$ cat config.mk
export PLATFORM = asap7
export DESIGN_NAME = uart_packet_parser_flat
export DESIGN_NICKNAME = d
export VERILOG_FILES = /design/src/rtl/uart_pkg.sv /design/src/rtl/uart_packet_parser_if.sv /design/src/rtl/uart_timeout_timer.sv /design/src/rtl/uart_packet_parser.sv /design/src/flat_wrapper.sv
export SDC_FILE = /design/constraint.sdc
export NUM_CORES = 1
export LEC_CHECK = 0
export ABC_AREA = 1
export BUFFER_PORTS_ARGS = -buffer_cell BUFx2_ASAP7_75t_R
export CAP_MARGIN = 20
export CORE_ASPECT_RATIO = 0.7
export CORE_MARGIN = 1
export CORE_UTILIZATION = 55
export CORNER = WC
export CTS_BUF_LIST = BUFx8_ASAP7_75t_R
export DETAILED_ROUTE_END_ITERATION = 16
export PLACE_DENSITY = 0.76
export SYNTH_ARGS = -nofsm -noshare
export SYNTH_HDL_FRONTEND = slang
export SYNTH_SLANG_ARGS = --single-unit
$ cat constraint.sdc
# times in ps, capacitances in fF
create_clock -name clk -period 660 [get_ports clk]
set_input_delay 99 -clock clk [delete_from_list [all_inputs] [get_ports clk]]
set_output_delay 99 -clock clk [all_outputs]
set_load 2 [all_outputs]
$ cat src/rtl/uart_pkg.sv
// Shared types and constants for the UART packet parser.
// Holds the FSM state encoding and the default framing constants.
package uart_pkg;

    typedef enum logic [1:0] {
        IDLE        = 2'd0,
        GET_LEN     = 2'd1,
        GET_PAYLOAD = 2'd2,
        GET_CHK     = 2'd3
    } state_e;

    localparam logic [7:0] SOF_BYTE_DEF = 8'hA5;
    localparam int         BUF_DEPTH    = 8;
    localparam int         IDX_W        = $clog2(BUF_DEPTH);

    function automatic logic len_in_range(
        input logic [7:0] len,
        input logic [7:0] max_len
    );
        return (len != 8'd0) && (len <= max_len);
    endfunction

endpackage

$ cat src/rtl/uart_packet_parser_if.sv
// Byte-stream input and packet/error output bundle of the parser.
// The parser takes the slave side; the UART/decoder side is master.
interface uart_packet_parser_if;

    logic        rx_data_ready;
    logic [7:0]  rx_data;
    logic        pkt_valid;
    logic [3:0]  pkt_len;
    logic [63:0] pkt_data;
    logic        len_err;
    logic        chk_err;
    logic        to_err;

    modport master (
        output rx_data_ready,
        output rx_data,
        input  pkt_valid,
        input  pkt_len,
        input  pkt_data,
        input  len_err,
        input  chk_err,
        input  to_err
    );

    modport slave (
        input  rx_data_ready,
        input  rx_data,
        output pkt_valid,
        output pkt_len,
        output pkt_data,
        output len_err,
        output chk_err,
        output to_err
    );

endinterface

$ cat src/rtl/uart_timeout_timer.sv
// Inter-byte watchdog: counts idle cycles while enabled.
// expired is high while enabled and the count sits at its last value.
module uart_timeout_timer #(
    parameter int TIMEOUT_CYCLES = 20000,
    localparam int W = $clog2(TIMEOUT_CYCLES)
) (
    input  logic clk,
    input  logic rst,
    input  logic clr,
    input  logic en,
    output logic expired
);

    localparam logic [W-1:0] LAST = W'(TIMEOUT_CYCLES - 1);

    logic [W-1:0] cnt_q;
    logic [W-1:0] cnt_d;

    always_comb begin
        cnt_d = cnt_q;
        if (clr) begin
            cnt_d = '0;
        end else if (en && (cnt_q != LAST)) begin
            cnt_d = cnt_q + 1'b1;
        end
    end

    always_ff @(posedge clk) begin
        if (rst) begin
            cnt_q <= '0;
        end else begin
            cnt_q <= cnt_d;
        end
    end

    assign expired = en && (cnt_q == LAST);

endmodule

$ cat src/rtl/uart_packet_parser.sv
// Frames SOF,LEN,PAYLOAD[LEN],CHK packets from the UART byte stream.
// Good packets come out as one parallel word; bad ones pulse an error.
module uart_packet_parser
    import uart_pkg::*;
#(
    parameter logic [7:0] SOF_BYTE       = SOF_BYTE_DEF,
    parameter int         MAX_LEN        = 8,
    parameter int         TIMEOUT_CYCLES = 20000
) (
    input  logic                 clk,
    input  logic                 rst,
    uart_packet_parser_if.slave  bus
);

    localparam logic [7:0] MAX_LEN_B = 8'(MAX_LEN);

    state_e state_q;
    state_e state_d;

    logic [BUF_DEPTH-1:0][7:0] buf_q;
    logic [BUF_DEPTH-1:0][7:0] buf_d;
    logic [3:0]                idx_q;
    logic [3:0]                idx_d;
    logic [3:0]                len_q;
    logic [3:0]                len_d;
    logic [7:0]                sum_q;
    logic [7:0]                sum_d;

    logic                      pkt_valid_q;
    logic                      pkt_valid_d;
    logic [3:0]                pkt_len_q;
    logic [3:0]                pkt_len_d;
    logic [63:0]               pkt_data_q;
    logic [63:0]               pkt_data_d;
    logic                      len_err_q;
    logic                      len_err_d;
    logic                      chk_err_q;
    logic                      chk_err_d;
    logic                      to_err_q;
    logic                      to_err_d;

    logic                      byte_v;
    logic [7:0]                rx;
    logic                      len_ok;
    logic                      expired;
    logic                      timeout;
    logic                      tmr_clr;
    logic                      tmr_en;

    assign byte_v  = bus.rx_data_ready;
    assign rx      = bus.rx_data;
    assign len_ok  = len_in_range(rx, MAX_LEN_B);
    // A byte arriving in the expiry cycle wins over the timeout.
    assign timeout = expired && !byte_v;
    assign tmr_en  = (state_q != IDLE);
    assign tmr_clr = byte_v || (state_d == IDLE);

    uart_timeout_timer #(
        .TIMEOUT_CYCLES (TIMEOUT_CYCLES)
    ) u_timer (
        .clk     (clk),
        .rst     (rst),
        .clr     (tmr_clr),
        .en      (tmr_en),
        .expired (expired)
    );

    always_ff @(posedge clk) begin
        if (rst) begin
            state_q <= IDLE;
        end else begin
            state_q <= state_d;
        end
    end

    always_comb begin
        state_d = state_q;
        if (timeout) begin
            state_d = IDLE;
        end else if (byte_v) begin
            unique case (state_q)
                IDLE: begin
                    if (rx == SOF_BYTE) state_d = GET_LEN;
                end
                GET_LEN: begin
                    state_d = len_ok ? GET_PAYLOAD : IDLE;
                end
                GET_PAYLOAD: begin
                    if (idx_q == len_q - 4'd1) state_d = GET_CHK;
                end
                GET_CHK: begin
                    state_d = IDLE;
                end
                default: state_d = IDLE;
            endcase
        end
    end

    always_comb begin
        buf_d       = buf_q;
        idx_d       = idx_q;
        len_d       = len_q;
        sum_d       = sum_q;
        pkt_valid_d = 1'b0;
        pkt_len_d   = pkt_len_q;
        pkt_data_d  = pkt_data_q;
        len_err_d   = 1'b0;
        chk_err_d   = 1'b0;
        to_err_d    = timeout;
        if (byte_v) begin
            unique case (state_q)
                IDLE: begin
                    if (rx == SOF_BYTE) begin
                        buf_d = '0;
                        idx_d = '0;
                        sum_d = '0;
                    end
                end
                GET_LEN: begin
                    if (len_ok) begin
                        len_d = rx[3:0];
                        sum_d = rx;
                    end else begin
                        len_err_d = 1'b1;
                    end
                end
                GET_PAYLOAD: begin
                    buf_d[idx_q[IDX_W-1:0]] = rx;
                    idx_d = idx_q + 4'd1;
                    sum_d = sum_q + rx;
                end
                GET_CHK: begin
                    if (rx == sum_q) begin
                        pkt_valid_d = 1'b1;
                        pkt_len_d   = len_q;
                        pkt_data_d  = buf_q;
                    end else begin
                        chk_err_d = 1'b1;
                    end
                end
                default: ;
            endcase
        end
    end

    always_ff @(posedge clk) begin
        if (rst) begin
            buf_q       <= '0;
            idx_q       <= '0;
            len_q       <= '0;
            sum_q       <= '0;
            pkt_valid_q <= 1'b0;
            pkt_len_q   <= '0;
            pkt_data_q  <= '0;
            len_err_q   <= 1'b0;
            chk_err_q   <= 1'b0;
            to_err_q    <= 1'b0;
        end else begin
            buf_q       <= buf_d;
            idx_q       <= idx_d;
            len_q       <= len_d;
            sum_q       <= sum_d;
            pkt_valid_q <= pkt_valid_d;
            pkt_len_q   <= pkt_len_d;
            pkt_data_q  <= pkt_data_d;
            len_err_q   <= len_err_d;
            chk_err_q   <= chk_err_d;
            to_err_q    <= to_err_d;
        end
    end

    assign bus.pkt_valid = pkt_valid_q;
    assign bus.pkt_len   = pkt_len_q;
    assign bus.pkt_data  = pkt_data_q;
    assign bus.len_err   = len_err_q;
    assign bus.chk_err   = chk_err_q;
    assign bus.to_err    = to_err_q;

endmodule

$ cat src/flat_wrapper.sv
// flat-port wrapper written by rule: the top's interface ports become plain ports
module uart_packet_parser_flat import uart_pkg::*;
#(
    parameter logic [7:0] SOF_BYTE       = SOF_BYTE_DEF,
    parameter int         MAX_LEN        = 8,
    parameter int         TIMEOUT_CYCLES = 20000
)
  (clk, rst, bus_rx_data_ready, bus_rx_data, bus_pkt_valid, bus_pkt_len, bus_pkt_data, bus_len_err, bus_chk_err, bus_to_err);
  uart_packet_parser_if bus_i ();
  input  logic clk;
  input  logic rst;
  input wire logic [$bits(bus_i.rx_data_ready)-1:0] bus_rx_data_ready;
  input wire logic [$bits(bus_i.rx_data)-1:0] bus_rx_data;
  output wire logic [$bits(bus_i.pkt_valid)-1:0] bus_pkt_valid;
  output wire logic [$bits(bus_i.pkt_len)-1:0] bus_pkt_len;
  output wire logic [$bits(bus_i.pkt_data)-1:0] bus_pkt_data;
  output wire logic [$bits(bus_i.len_err)-1:0] bus_len_err;
  output wire logic [$bits(bus_i.chk_err)-1:0] bus_chk_err;
  output wire logic [$bits(bus_i.to_err)-1:0] bus_to_err;
  assign bus_i.rx_data_ready = bus_rx_data_ready;
  assign bus_i.rx_data = bus_rx_data;
  assign bus_pkt_valid = bus_i.pkt_valid;
  assign bus_pkt_len = bus_i.pkt_len;
  assign bus_pkt_data = bus_i.pkt_data;
  assign bus_len_err = bus_i.len_err;
  assign bus_chk_err = bus_i.chk_err;
  assign bus_to_err = bus_i.to_err;
  uart_packet_parser #(.SOF_BYTE(SOF_BYTE), .MAX_LEN(MAX_LEN), .TIMEOUT_CYCLES(TIMEOUT_CYCLES)) u_core (.clk(clk), .rst(rst), .bus(bus_i));
endmodule
# ---- Word-level counts from Yosys, hierarchy flattened
# Cells that the tools add are included.
dict set report word_totals {
  elab_cells 78
  regBits 169
  in_bits 11
  output_inout_bits 72
}
dict set report op_classes {
  n_reduce_logical 20
  n_lt_le_gt_ge 3
  bitwise 3
  n_eq_ne 10
  add_sub_neg 4
  mux 19
}
# cell count
set op_table {}
lappend op_table {{$pmux 64 s2} 1}
lappend op_table {{$bwmux 64} 1}
lappend op_table {{$mux 64} 1}
lappend op_table {{$demux 8 s3} 1}
lappend op_table {{$mux 8} 3}
lappend op_table {{$pmux 8 s3} 1}
lappend op_table {{$add 15x1->15 const B} 1}
lappend op_table {{$eq 15x15->1 const B} 1}
lappend op_table {{$ne 15x15->1 const B} 1}
lappend op_table {{$mux 2} 5}
lappend op_table {{$reduce_and 3->1} 3}
lappend op_table {{$add 8x8->8} 1}
lappend op_table {{$eq 8x8->1} 1}
lappend op_table {{$eq 8x8->1 const B} 1}
lappend op_table {{$le 8x4->1 const B} 1}
lappend op_table {{$pmux 2 s4} 1}
lappend op_table {{$pmux 4 s2} 1}
lappend op_table {{$reduce_bool 8->1} 1}
lappend op_table {{$reduce_or 3->1} 2}
lappend op_table {{$logic_and 1x1->1} 5}
lappend op_table {{$add 4x1->4 const B} 1}
lappend op_table {{$eq 2x2->1 const B} 2}
lappend op_table {{$eq 4x4->1} 1}
lappend op_table {{$logic_not 2->1} 2}
lappend op_table {{other kinds (14)} 20}

# ---- Logic depth before layout (Yosys ltp)
# Gate-level depths: netlist of the first run.
dict set report logic_depth {
  word_depth 9
  depth_mapped 11
  depth_no_buf 10
}

# ---- By module
# From an unflattened synthesis of the first run, not the netlist that was laid out.
dict set report unflattened {
  hier_cells 1099
  area_unflattened_um2 133.494
}
# mod area_each_um2 n_inst seq_area_each_um2 cells_each
set by_module_without_submodules {}
lappend by_module_without_submodules {uart_packet_parser 117.282 1 44.906 961}
lappend by_module_without_submodules {uart_timeout_timer 16.213 1 4.374 138}

# ---- Worst setup path before layout of the first run
# Ideal clock, no wire load.
dict set report synth_path {
  path_type {input-to-reg}
  from {input bus_rx_data[0]}
  to {register u_core.sum_q[5]}
  path_slack_ps 119.9
  stages 11
  path_buffers 2
  arrival_ps 531.6
  setup_time_ps 8.5
  required_ps 651.5
  path_cell_list {BUFx3 INVx1 OR2x2 FAx1 AO21x1 INVx1 FAx1 XNOR2x2 AO22x1 OA211x2 BUFx2}
}
dict set report synth_between {
  elab_chain_cells 4
  elab_cells_between_ends 9
  cone_classes {add/sub (1); order compare (1); eq/ne (3); mux (1); reduce/logical (3)}
}
# item line_no
set synth_rtl {}
lappend synth_rtl {{start, declared} flat_wrapper.sv:13} ;# input wire logic [$bits(bus_i.rx_data)-1:0] bus_rx_data;
lappend synth_rtl {{$le 8x4->1 / $reduce_bool 8->1 (equally long branches)} uart_pkg.sv:20} ;# return (len != 8'd0) && (len <= max_len);
lappend synth_rtl {{$logic_and 1x1->1} uart_pkg.sv:20}
lappend synth_rtl {{$ne 2x1->1 (no line)} n/a}
lappend synth_rtl {{$reduce_and 4->1 (no line)} n/a}
lappend synth_rtl {{end signal, assigned} uart_packet_parser.sv:162} ;# sum_q <= sum_d;
lappend synth_rtl {{end, declared} uart_packet_parser.sv:26} ;# logic [7:0] sum_q;
# Several ways; a longest one is shown, not always the timed one.
# A chain may end at the register's enable or synchronous reset.

# ---- Worst setup path in the final report of the first run
dict set report layout_path {
  from {register u_core.state_q[0]}
  to {register u_core.u_timer.cnt_q[6]}
}
dict set report layout_between {
  elab_chain_cells 7
  elab_cells_between_ends 16
  cone_classes {eq/ne (3); mux (5); reduce/logical (8)}
}
# item line_no
set layout_rtl {}
lappend layout_rtl {{start, declared} uart_packet_parser.sv:17} ;# state_e state_q;
lappend layout_rtl {{start signal, assigned} uart_packet_parser.sv:72} ;# state_q <= state_d;
lappend layout_rtl {{$eq 2x2->1, or another cell as far along} uart_packet_parser.sv:81} ;# unique case (state_q)
lappend layout_rtl {{$pmux 2 s4 / $logic_and 1x1->1 (equally long branches)} {uart_packet_parser.sv:81, uart_timeout_timer.sv:36}}
lappend layout_rtl {{$mux 2 / $logic_and 1x1->1 (equally long branches)} {uart_packet_parser.sv:80, uart_packet_parser.sv:54}}
lappend layout_rtl {{$mux 2} uart_packet_parser.sv:78} ;# if (timeout) begin
lappend layout_rtl {{$logic_not 2->1} uart_packet_parser.sv:56} ;# assign tmr_clr = byte_v || (state_d == IDLE);
lappend layout_rtl {{$logic_or 1x1->1} uart_packet_parser.sv:56}
lappend layout_rtl {{$reduce_or 2->1 (no line)} n/a}
lappend layout_rtl {{end signal, assigned} uart_timeout_timer.sv:32} ;# cnt_q <= cnt_d;
lappend layout_rtl {{end, declared} uart_timeout_timer.sv:16} ;# logic [W-1:0] cnt_q;
# Several ways; a longest one is shown, not always the timed one.

==> results.txt, run 1 <==
Status: finished clean
Hold_buf cts: 0
PortBufs: 82
Setup repair bufs after CTS: 0
Worst-skew pair later-pin latency: 93 ps
Relative max-transition margin: 0.334
Vias in the first global route: 7018
Cell count after synthesis: 945
Clock-pin slew on the worst setup and hold paths: 26 ps
Antenna Nets Post-Route: 0
Fin Setup TNS: 0 ps
RSZ-0062 raised after global routing: false
Largest net degree at the start of global routing: 66
Grt M3 use: 0.162
CP Data Required Time: 731 ps
Clock sink total: 169
GR Layer Usage M4: 0.0260
Clk root buf: BUFx8
Max-slew violations: 0
Clock skew: 6.50 ps
Cts bufs inserted: 17
GP Congestion: 0.561
Starting DRC count in detailed routing: 168
Cell area after synthesis: 123 um^2
Nets: 999
Max FO, Critical Path: 14
Post-Syn Nets: 959
Total grt overflow: 0
VDD IR max: 1.43 mV
Worst reg2reg setup slack: 135 ps
Grt peak-use layer: M2
Min Tclk post-route: 525 ps
M2 Usage GRT: 0.247
# setup viols final: 0
Die width: 19.9 um
Die ar.: 288 um^2
Yosys cell types: 36
Yosys reg bits: 169
CTS tree: done
Pwr Density: 3410 nW/um^2
Row count: 46
Final hold viol count: 0
DP HPWL: 1.48 mm
Clock tree buffer depth: 2
Final instance area: 129 um^2
HP Class: register to register
CTS H-tree depth: 4
Ports: 83
Fmax: 1900 MHz
WL/cell: 1.98 um
Residual DRC: 0
Initial Utilization: 0.555
Worst Tran Pin Value: 213 ps
Post-Syn Area per Cell: 0.130 um^2
Startpoint Class: register
Initial DRT Pass Iterations: 4
Worst path arrival time: 596 ps
Post-CTS sizing: 0
Synth Flop Type: DFFHQNx1
Via count: 7774
M3 wire length: 966 um
Die height: 14.5 um
Diode count: 0
M2 WL: 938 um
Final period util: 0.796
Core region area: 221 um^2
Ratio of cells with drive above 1 in the final layout: 0.372
Static leakage: 1.80 uW
Sequential cell area fraction in the yosys report: 0.401
Vias per std cell: 7.13
Gr usage total: 0.0939
Wire length on M4: 203 um
Kind of critical path: register to register
Post-synth ARST share: 0
Global-route wire length before repair: 3.48 mm
Worst setup EP type: register
DP Area: 124 um^2
Area growth syn-to-layout: 4.66%
Max-Cap Viols: 0
Routed wire length: 2.16 mm
YS warnings: 1
-- cell usage after synthesis, drive strengths merged, types with 2 or more instances --
cell	instances	area (um^2)
NOR2	44	4.20
OR3	6	0.525
XOR2	13	2.08
BUF	75	8.75
OA211	7	0.816
DFFHQN	169	49.3
OA21	182	18.6
OR2	4	0.437
AO21	12	1.05
AND4	59	6.02
FA	3	0.612
AND3	24	3.16
AO22	3	0.394
AOI21	80	9.33
XNOR2	4	0.642
NAND3	5	0.802
NAND2	39	3.59
OR4	8	0.816
OAI22	2	0.292
AND2	11	0.962
INV	170	7.58
OAI21	23	2.68
-- layer usage --
metal | vias up | part of all wire
M7 | - | 0
M6 | 0 | 0
M5 | 0 | 0.025
M4 | 63 | 0.094
M3 | 371 | 0.45
M2 | 4171 | 0.43
M1 | 3169 | -
-- kinds of logic after synthesis --
group,share of synthesized area
AO/OA/AOI/OAI,0.271
AND/OR/NAND/NOR,0.167
adder cells (fa/ha/maj),0.00605
XOR/XNOR,0.0222
buffers and inverters,0.133
flip-flops,0.401
-- flip-flops by register name, summed over array words and instances (netlist names) --
register / cells
u_core.sum_q: 8
u_core.bus.pkt_data: 64
u_core.bus.len_err: 1
u_core.bus.pkt_len: 4
u_core.idx_q: 4
u_core.state_q: 2
u_core.bus.chk_err: 1
u_core.bus.to_err: 1
u_core.buf_q: 64
u_core.u_timer.cnt_q: 15
u_core.bus.pkt_valid: 1
u_core.len_q: 4
-- cell type report --
class                           count  area (um^2)
Fill cell                        1187         92.7
Multi-Input combinational cell    531         57.2
Sequential cell                   169         49.3
Inverter                          170         7.61
Timing Repair Buffer               96         7.46
Clock buffer                       19         3.32
Tap cell                           92         2.68
Clock inverter                     13        0.977
-- power breakdown --
part	switching (uW)	internal, uW
logic	17.4	8.90
clock network	87.3	82.4
registers	0.818	240
total	106	331
-- final timing paths --
check                                       start  cells past startpoint                       to
worst max-delay path            u_core.state_q[0]                     10  u_core.u_timer.cnt_q[6]
worst min-delay path             u_core.buf_q[58]                      1         u_core.buf_q[58]
worst max register to register  u_core.state_q[0]                     10  u_core.u_timer.cnt_q[6]
worst min register to register   u_core.buf_q[58]                      1         u_core.buf_q[58]
-- layout by cell type (no fill, tap or decap), types with 3 or more instances in the layout --
cell and n:
OR4x1 8, NOR2x1 38, BUFx8 19, BUFx6f 5, AND2x2 11, NAND2x1 36, XNOR2x2 4, OR3x1 6
OA21x2 182, OR2x2 3, DFFHQNx1 169, INVx3 4, INVx1 168, INVx2 3, BUFx2 88, INVx4 5
AND4x1 59, AO22x1 3, XOR2x2 13, AOI21x1 80, OA211x2 7, AND3x4 9, OAI21x1 23, AO21x1 12
NAND2x2 3, NAND3x1 5, FAx1 3, AND3x1 14, NOR2x2 6
-- worst max-delay path, cell delays in order, from the launching register on --
cell      delay (ps)
DFFHQNx1         118
INVx1             56
NOR2x1            36
OAI21x1           25
NOR2x1            21
NAND2x1           16
NOR2x1            21
OAI21x1           23
AOI21x1          104
INVx1             56
NOR2x1            24
-- stage by stage --
step / setup slack (ps) / utilization / power [uW] / instances / hold WS (ps)
after global routing: 101 / 0.581 / 448 / 1090 / 77.0
after detailed placement: 89.6 / 0.562 / 277 / 1058 / 80.4
after CTS: 133 / 0.581 / 439 / 1090 / 76.0
after floorplan: 120 / - / 276 / 945 / 78.0
after global placement: 98.4 / 0.562 / 277 / 1058 / 80.0
final: 135 / 0.581 / 438 / 1090 / 80.2
(Power assumes the default switching activity.)
==> run 2, diff against run 1 <==
--- a/config.mk
+++ b/config.mk
@@ -14,7 +14,7 @@
 export CORNER = WC
 export CTS_BUF_LIST = BUFx8_ASAP7_75t_R
 export DETAILED_ROUTE_END_ITERATION = 16
-export PLACE_DENSITY = 0.76
+export PLACE_DENSITY = 0.79
 export SYNTH_ARGS = -nofsm -noshare
 export SYNTH_HDL_FRONTEND = slang
 export SYNTH_SLANG_ARGS = --single-unit
==> constraint.sdc (replaced) <==
# times in ps, capacitances in fF
create_clock -name clk -period 470 [get_ports clk]
set_input_delay 70.5 -clock clk [delete_from_list [all_inputs] [get_ports clk]]
set_output_delay 70.5 -clock clk [all_outputs]
set_load 2 [all_outputs]
==> run 2 against run 1 <==
- combinational power grew 50%
- sequential share of layout area fell by 1.1 points
- setup slack got worse by 120 ps
- highest routed layer unchanged
- via count up 3.1%
- critical endpoint is now u_core.sum_q[5]
- global-route usage is 0.19 points higher
- final cell count rose by 3.4%
- critical path type unchanged
==> results.txt, run 2 (synthesized netlist as in run 1, its figures left out) <==
Biggest cell delay along the critical path: 90 ps
Worst setup EP type: register
Final WS setup: 14.7 ps
Worst path arrival time: 541 ps
Max-Cap Viols: 0
Final instance area: 132 um^2
Vias per std cell: 7.11
WL/cell: 1.96 um
Worst R2R Start: u_core.sum_q[0]
Worst min-delay path endpoint: u_core.bus.len_err
RSZ-0062 raised after global routing: false
Clock skew: 8.58 ps
Residual DRC: 0
GP Congestion: 0.590
Hold Path Depth: 2
Reg2reg end: u_core.sum_q[5]
Largest net degree at the start of global routing: 53
R2r worst-path depth: 8
HP Class: input pin to register
Static leakage: 1.87 uW
M3 wire length: 958 um
Global-route wire length before repair: 3.55 mm
CTS H-tree depth: 4
Crit path cell chain: OR2x2 > FAx1 > AO21x1 > INVx1 > FAx1 > XNOR2x2 > AO22x1 > OA211x2
Die height: 14.5 um
Core region area: 221 um^2
CTS tree: done
DP HPWL: 1.56 mm
Pwr Density: 4760 nW/um^2
Row count: 46
M2 WL: 959 um
Gr usage total: 0.0958
PortBufs: 82
Ratio of cells with drive above 1 in the final layout: 0.398
Most frequent cells in the layout: OA21x2, DFFHQNx1, INVx1, BUFx2, AOI21x1
Wire length on M4: 245 um
Area growth syn-to-layout: 7.65%
DP Area: 127 um^2
Min Tclk post-route: 455 ps
Layout Utilization: 0.598
Pre-CTS WS: -0.984 ps
Cts bufs inserted: 17
Clock-pin slew on the worst setup and hold paths: 29 ps
Fmax: 2200 MHz
Initial DRT Pass Iterations: 4
Post-CTS sizing: 0
Total grt overflow: 0
Diode count: 0
Final period util: 0.969
Setup repair bufs after CTS: 0
Startpoint Class: register
Clk root buf: BUFx8
Clock tree buffer depth: 2
Hold Path Origin: bus_rx_data_ready
# setup viols final: 0
Kind of critical path: register to register
Max FO, Critical Path: 2
Worst Tran Pin Value: 188 ps
Die width: 19.9 um
Top cell by count, worst path: FAx1
Antenna Nets Post-Route: 0
Relative max-transition margin: 0.411
Fin Setup TNS: 0 ps
Initial Utilization: 0.555
Vias in the first global route: 7123
Die ar.: 288 um^2
Commonest non-fill, non-tap cell in the layout: OA21x2
Hold_buf cts: 0
Worst reg2reg setup slack: 15 ps
Starting DRC count in detailed routing: 233
Ports: 83
VDD IR max: 1.87 mV
Worst path buffer plus inverter count: 1
Max-slew violations: 0
Clock sink total: 169
Routed wire length: 2.21 mm
Worst-skew pair later-pin latency: 96 ps
CP max-delay cell: DFFHQNx1
Final hold viol count: 0
CP Data Required Time: 556 ps
Status: finished clean
Via count: 8017
Nets: 1036
Top delay family on crit path: compound AO/OA/AOI/OAI gates
## run 2: changes by cell type in the layout (fill, tap and decap cells not counted), sizes merged
cell / change
INV: -1
CKINVDC: +2
BUF: +36
## run 2: worst max-delay path by stage
stage               cells after the start            start              end  slack [ps]
floorplan                              11   bus_rx_data[0]  u_core.sum_q[5]          -9
global placement                       10   bus_rx_data[0]  u_core.sum_q[5]           5
detailed placement                     10   bus_rx_data[0]  u_core.sum_q[5]          -1
CTS                                     8  u_core.sum_q[0]  u_core.sum_q[5]          15
global route                            8  u_core.sum_q[0]  u_core.sum_q[5]           2
finish                                  8  u_core.sum_q[0]  u_core.sum_q[5]          15
## run 2: stage by stage
step,cells,power (uW),hold WS (ps)
2_1_floorplan,945,387,78.0
3_3_place_gp,1095,390,79.9
3_5_place_dp,1095,391,80.4
4_1_cts,1127,632,13.4
5_1_grt,1127,645,14.5
6_report,1127,630,18.3
## run 2: metal layers
| layer | up-vias | part of all wire | GRT usage |
|---|---|---|---|
| M1 | 3243 | - | - |
| M2 | 4283 | 0.43 | 0.257 |
| M3 | 437 | 0.43 | 0.163 |
| M4 | 54 | 0.11 | 0.0294 |
| M5 | 0 | 0.021 | 0.0227 |
| M6 | 0 | 0 | 0 |
| M7 | - | 0 | 0 |
## run 2: final cells by class
cell class              count  area [um^2]
multi-input cells         531         57.2
flip-flops and latches    169         49.3
repair buffers            133         10.4
fillers                  1120         89.1
inverters                 170         7.67
clock buffers              18         3.15
clock inverters            14         1.85
well taps                  92         2.68
## run 2: where the power goes
| part | internal, uW | switching, uW | total, uW |
|---|---|---|---|
| Sequential | 336 | 0.915 | 337 |
| Combinational | 14.3 | 25.7 | 41.4 |
| Clock | 116 | 135 | 251 |
==> run 3, diff against run 2 <==
--- a/config.mk
+++ b/config.mk
@@ -9,7 +9,7 @@
 export BUFFER_PORTS_ARGS = -buffer_cell BUFx2_ASAP7_75t_R
 export CAP_MARGIN = 20
 export CORE_ASPECT_RATIO = 0.7
-export CORE_MARGIN = 1
+export CORE_MARGIN = 0.5
 export CORE_UTILIZATION = 55
 export CORNER = WC
 export CTS_BUF_LIST = BUFx8_ASAP7_75t_R
==> run 3 against run 2 <==
- register-to-register slack improved by 2 ps
- combinational power fell by 1%
- via count fell by 0.89%
- die area fell by 12%
- critical path depth did not move
- setup slack improved by 1.7 ps
- wire length fell by 5.8%
- first-iteration DRC count rose by 6.9%
- design area fell by 0.19%
- maximum frequency rose by 0.37%
- power fell by 1.6%
- critical path type unchanged
- largest power group unchanged
==> results.txt, run 3 (synthesized netlist as in run 1, its figures left out) <==
Status: finished clean
Worst R2R Start: u_core.sum_q[0]
Vias in the first global route: 7103
Worst reg2reg setup slack: 16 ps
Ports: 83
Routed wire length: 2.08 mm
Die height: 13.5 um
# setup viols final: 0
Gr usage total: 0.103
M2 Usage GRT: 0.269
CP Data Required Time: 556 ps
Worst setup EP type: register
Antenna Nets Post-Route: 0
Global-route wire length before repair: 3.41 mm
Most frequent cells in the layout: OA21x2, DFFHQNx1, INVx1, BUFx2, AOI21x1
Clock tree buffer depth: 2
VDD IR max: 2.36 mV
Diode count: 0
Min Tclk post-route: 454 ps
Clock sink total: 169
Startpoint Class: register
HP Class: input pin to register
Multi-input gate area: 57.2 um^2
Final period util: 0.965
PortBufs: 82
GR Layer Usage M4: 0.0259
CTS tree: done
WHS: 26.7 ps
RSZ-0062 raised after global routing: false
Die width: 18.9 um
Max-slew violations: 0
Worst path arrival time: 539 ps
R2r worst-path depth: 8
Hold_buf cts: 0
Setup repair bufs after CTS: 0
Vias per std cell: 7.05
Worst-skew pair later-pin latency: 93 ps
Via count: 7946
CTS H-tree depth: 4
Register area: 49.3 um^2
Ratio of cells with drive above 1 in the final layout: 0.396
Die ar.: 255 um^2
Largest net degree at the start of global routing: 40
Layout Utilization: 0.596
Clock skew: 6.85 ps
Worst Tran Pin Value: 206 ps
Residual DRC: 0
Clk root buf: BUFx8
Worst Setup SP: u_core.sum_q[0]
Placed Cells: 1095
Tot Pwr: 620 uW
Static leakage: 1.88 uW
Row count: 46
Max-Cap Viols: 0
Relative max-transition margin: 0.355
Clock-pin slew on the worst setup and hold paths: 28 ps
Filler instances: 1139
Area growth syn-to-layout: 7.45%
Post-CTS sizing: 0
Nets: 1036
Initial Utilization: 0.555
Commonest non-fill, non-tap cell in the layout: OA21x2
Grt M3 use: 0.185
Final instance area: 132 um^2
DP Area: 127 um^2
Non-Filler Instances: 1127
Initial DRT Pass Iterations: 4
Pwr Density: 4690 nW/um^2
Grt peak-use layer: M2
WL/cell: 1.85 um
DP HPWL: 1.49 mm
Core region area: 221 um^2
Cts bufs inserted: 17
Fmax: 2200 MHz
Starting DRC count in detailed routing: 249
Total grt overflow: 0
GP Congestion: 0.597
Final hold viol count: 0
Reg2reg end: u_core.sum_q[5]
Setup crit end: u_core.sum_q[5]
Max FO, Critical Path: 2
Kind of critical path: register to register
[run 3: cell count changes in the layout (fill, tap and decap cells not counted), sizes merged]
cell	before	now
CKINVDC	2	1
INV	182	183
[run 3: area by class of cell]
| cell class | count | share of cell area |
|---|---|---|
| multi-input combinational | 531 | 0.434 |
| clock inverter | 14 | 0.0108 |
| clock buffer | 18 | 0.0239 |
| timing repair buffer | 133 | 0.0800 |
| sequential | 169 | 0.373 |
| inverter | 170 | 0.0581 |
| tap | 92 | 0.0203 |
[run 3: how the worst min path moves through the flow]
stage,from,end,slack [ps],depth (start not counted)
final,bus_rx_data_ready,u_core.bus.len_err,27,2
after global routing,bus_rx_data_ready,u_core.bus.len_err,25,2
after CTS,bus_rx_data[2],u_core.len_q[2],26,3
after detailed placement,u_core.buf_q[61],u_core.buf_q[61],81,1
after global placement,u_core.buf_q[57],u_core.buf_q[57],80,1
after floorplan,u_core.buf_q[56],u_core.buf_q[56],78,1
[run 3: critical path, cell delays in order (launching register included)]
cell      delay (ps)
DFFHQNx1          86
OR2x2             46
FAx1              53
AO21x1            50
INVx1             22
FAx1              38
XNOR2x2           65
AO22x1            39
OA211x2           48
[run 3: routing by layer]
layer	part of all wire	routed length (um)	up-vias
M1	-	-	3243
M2	0.44	916	4225
M3	0.44	922	424
M4	0.097	201	54
M5	0.019	39	0
M6	0	0	0
M7	0	0	-
[run 3: where the power goes]
group	total, uW	switching (uW)	internal [uW]
Sequential	338	0.998	336
Combinational	41.0	25.4	14.3
Clock	241	128	113
Total	620	154	464
[run 3: metrics by stage]
stage | TNS, ps | setup WS, ps
2_1_floorplan | -9.14 | -9.14
4_1_cts | 0 | 21.4
3_5_place_dp | -3.49 | -3.49
3_3_place_gp | 0 | 1.11
6_report | 0 | 16.4
5_1_grt | 0 | 8.84
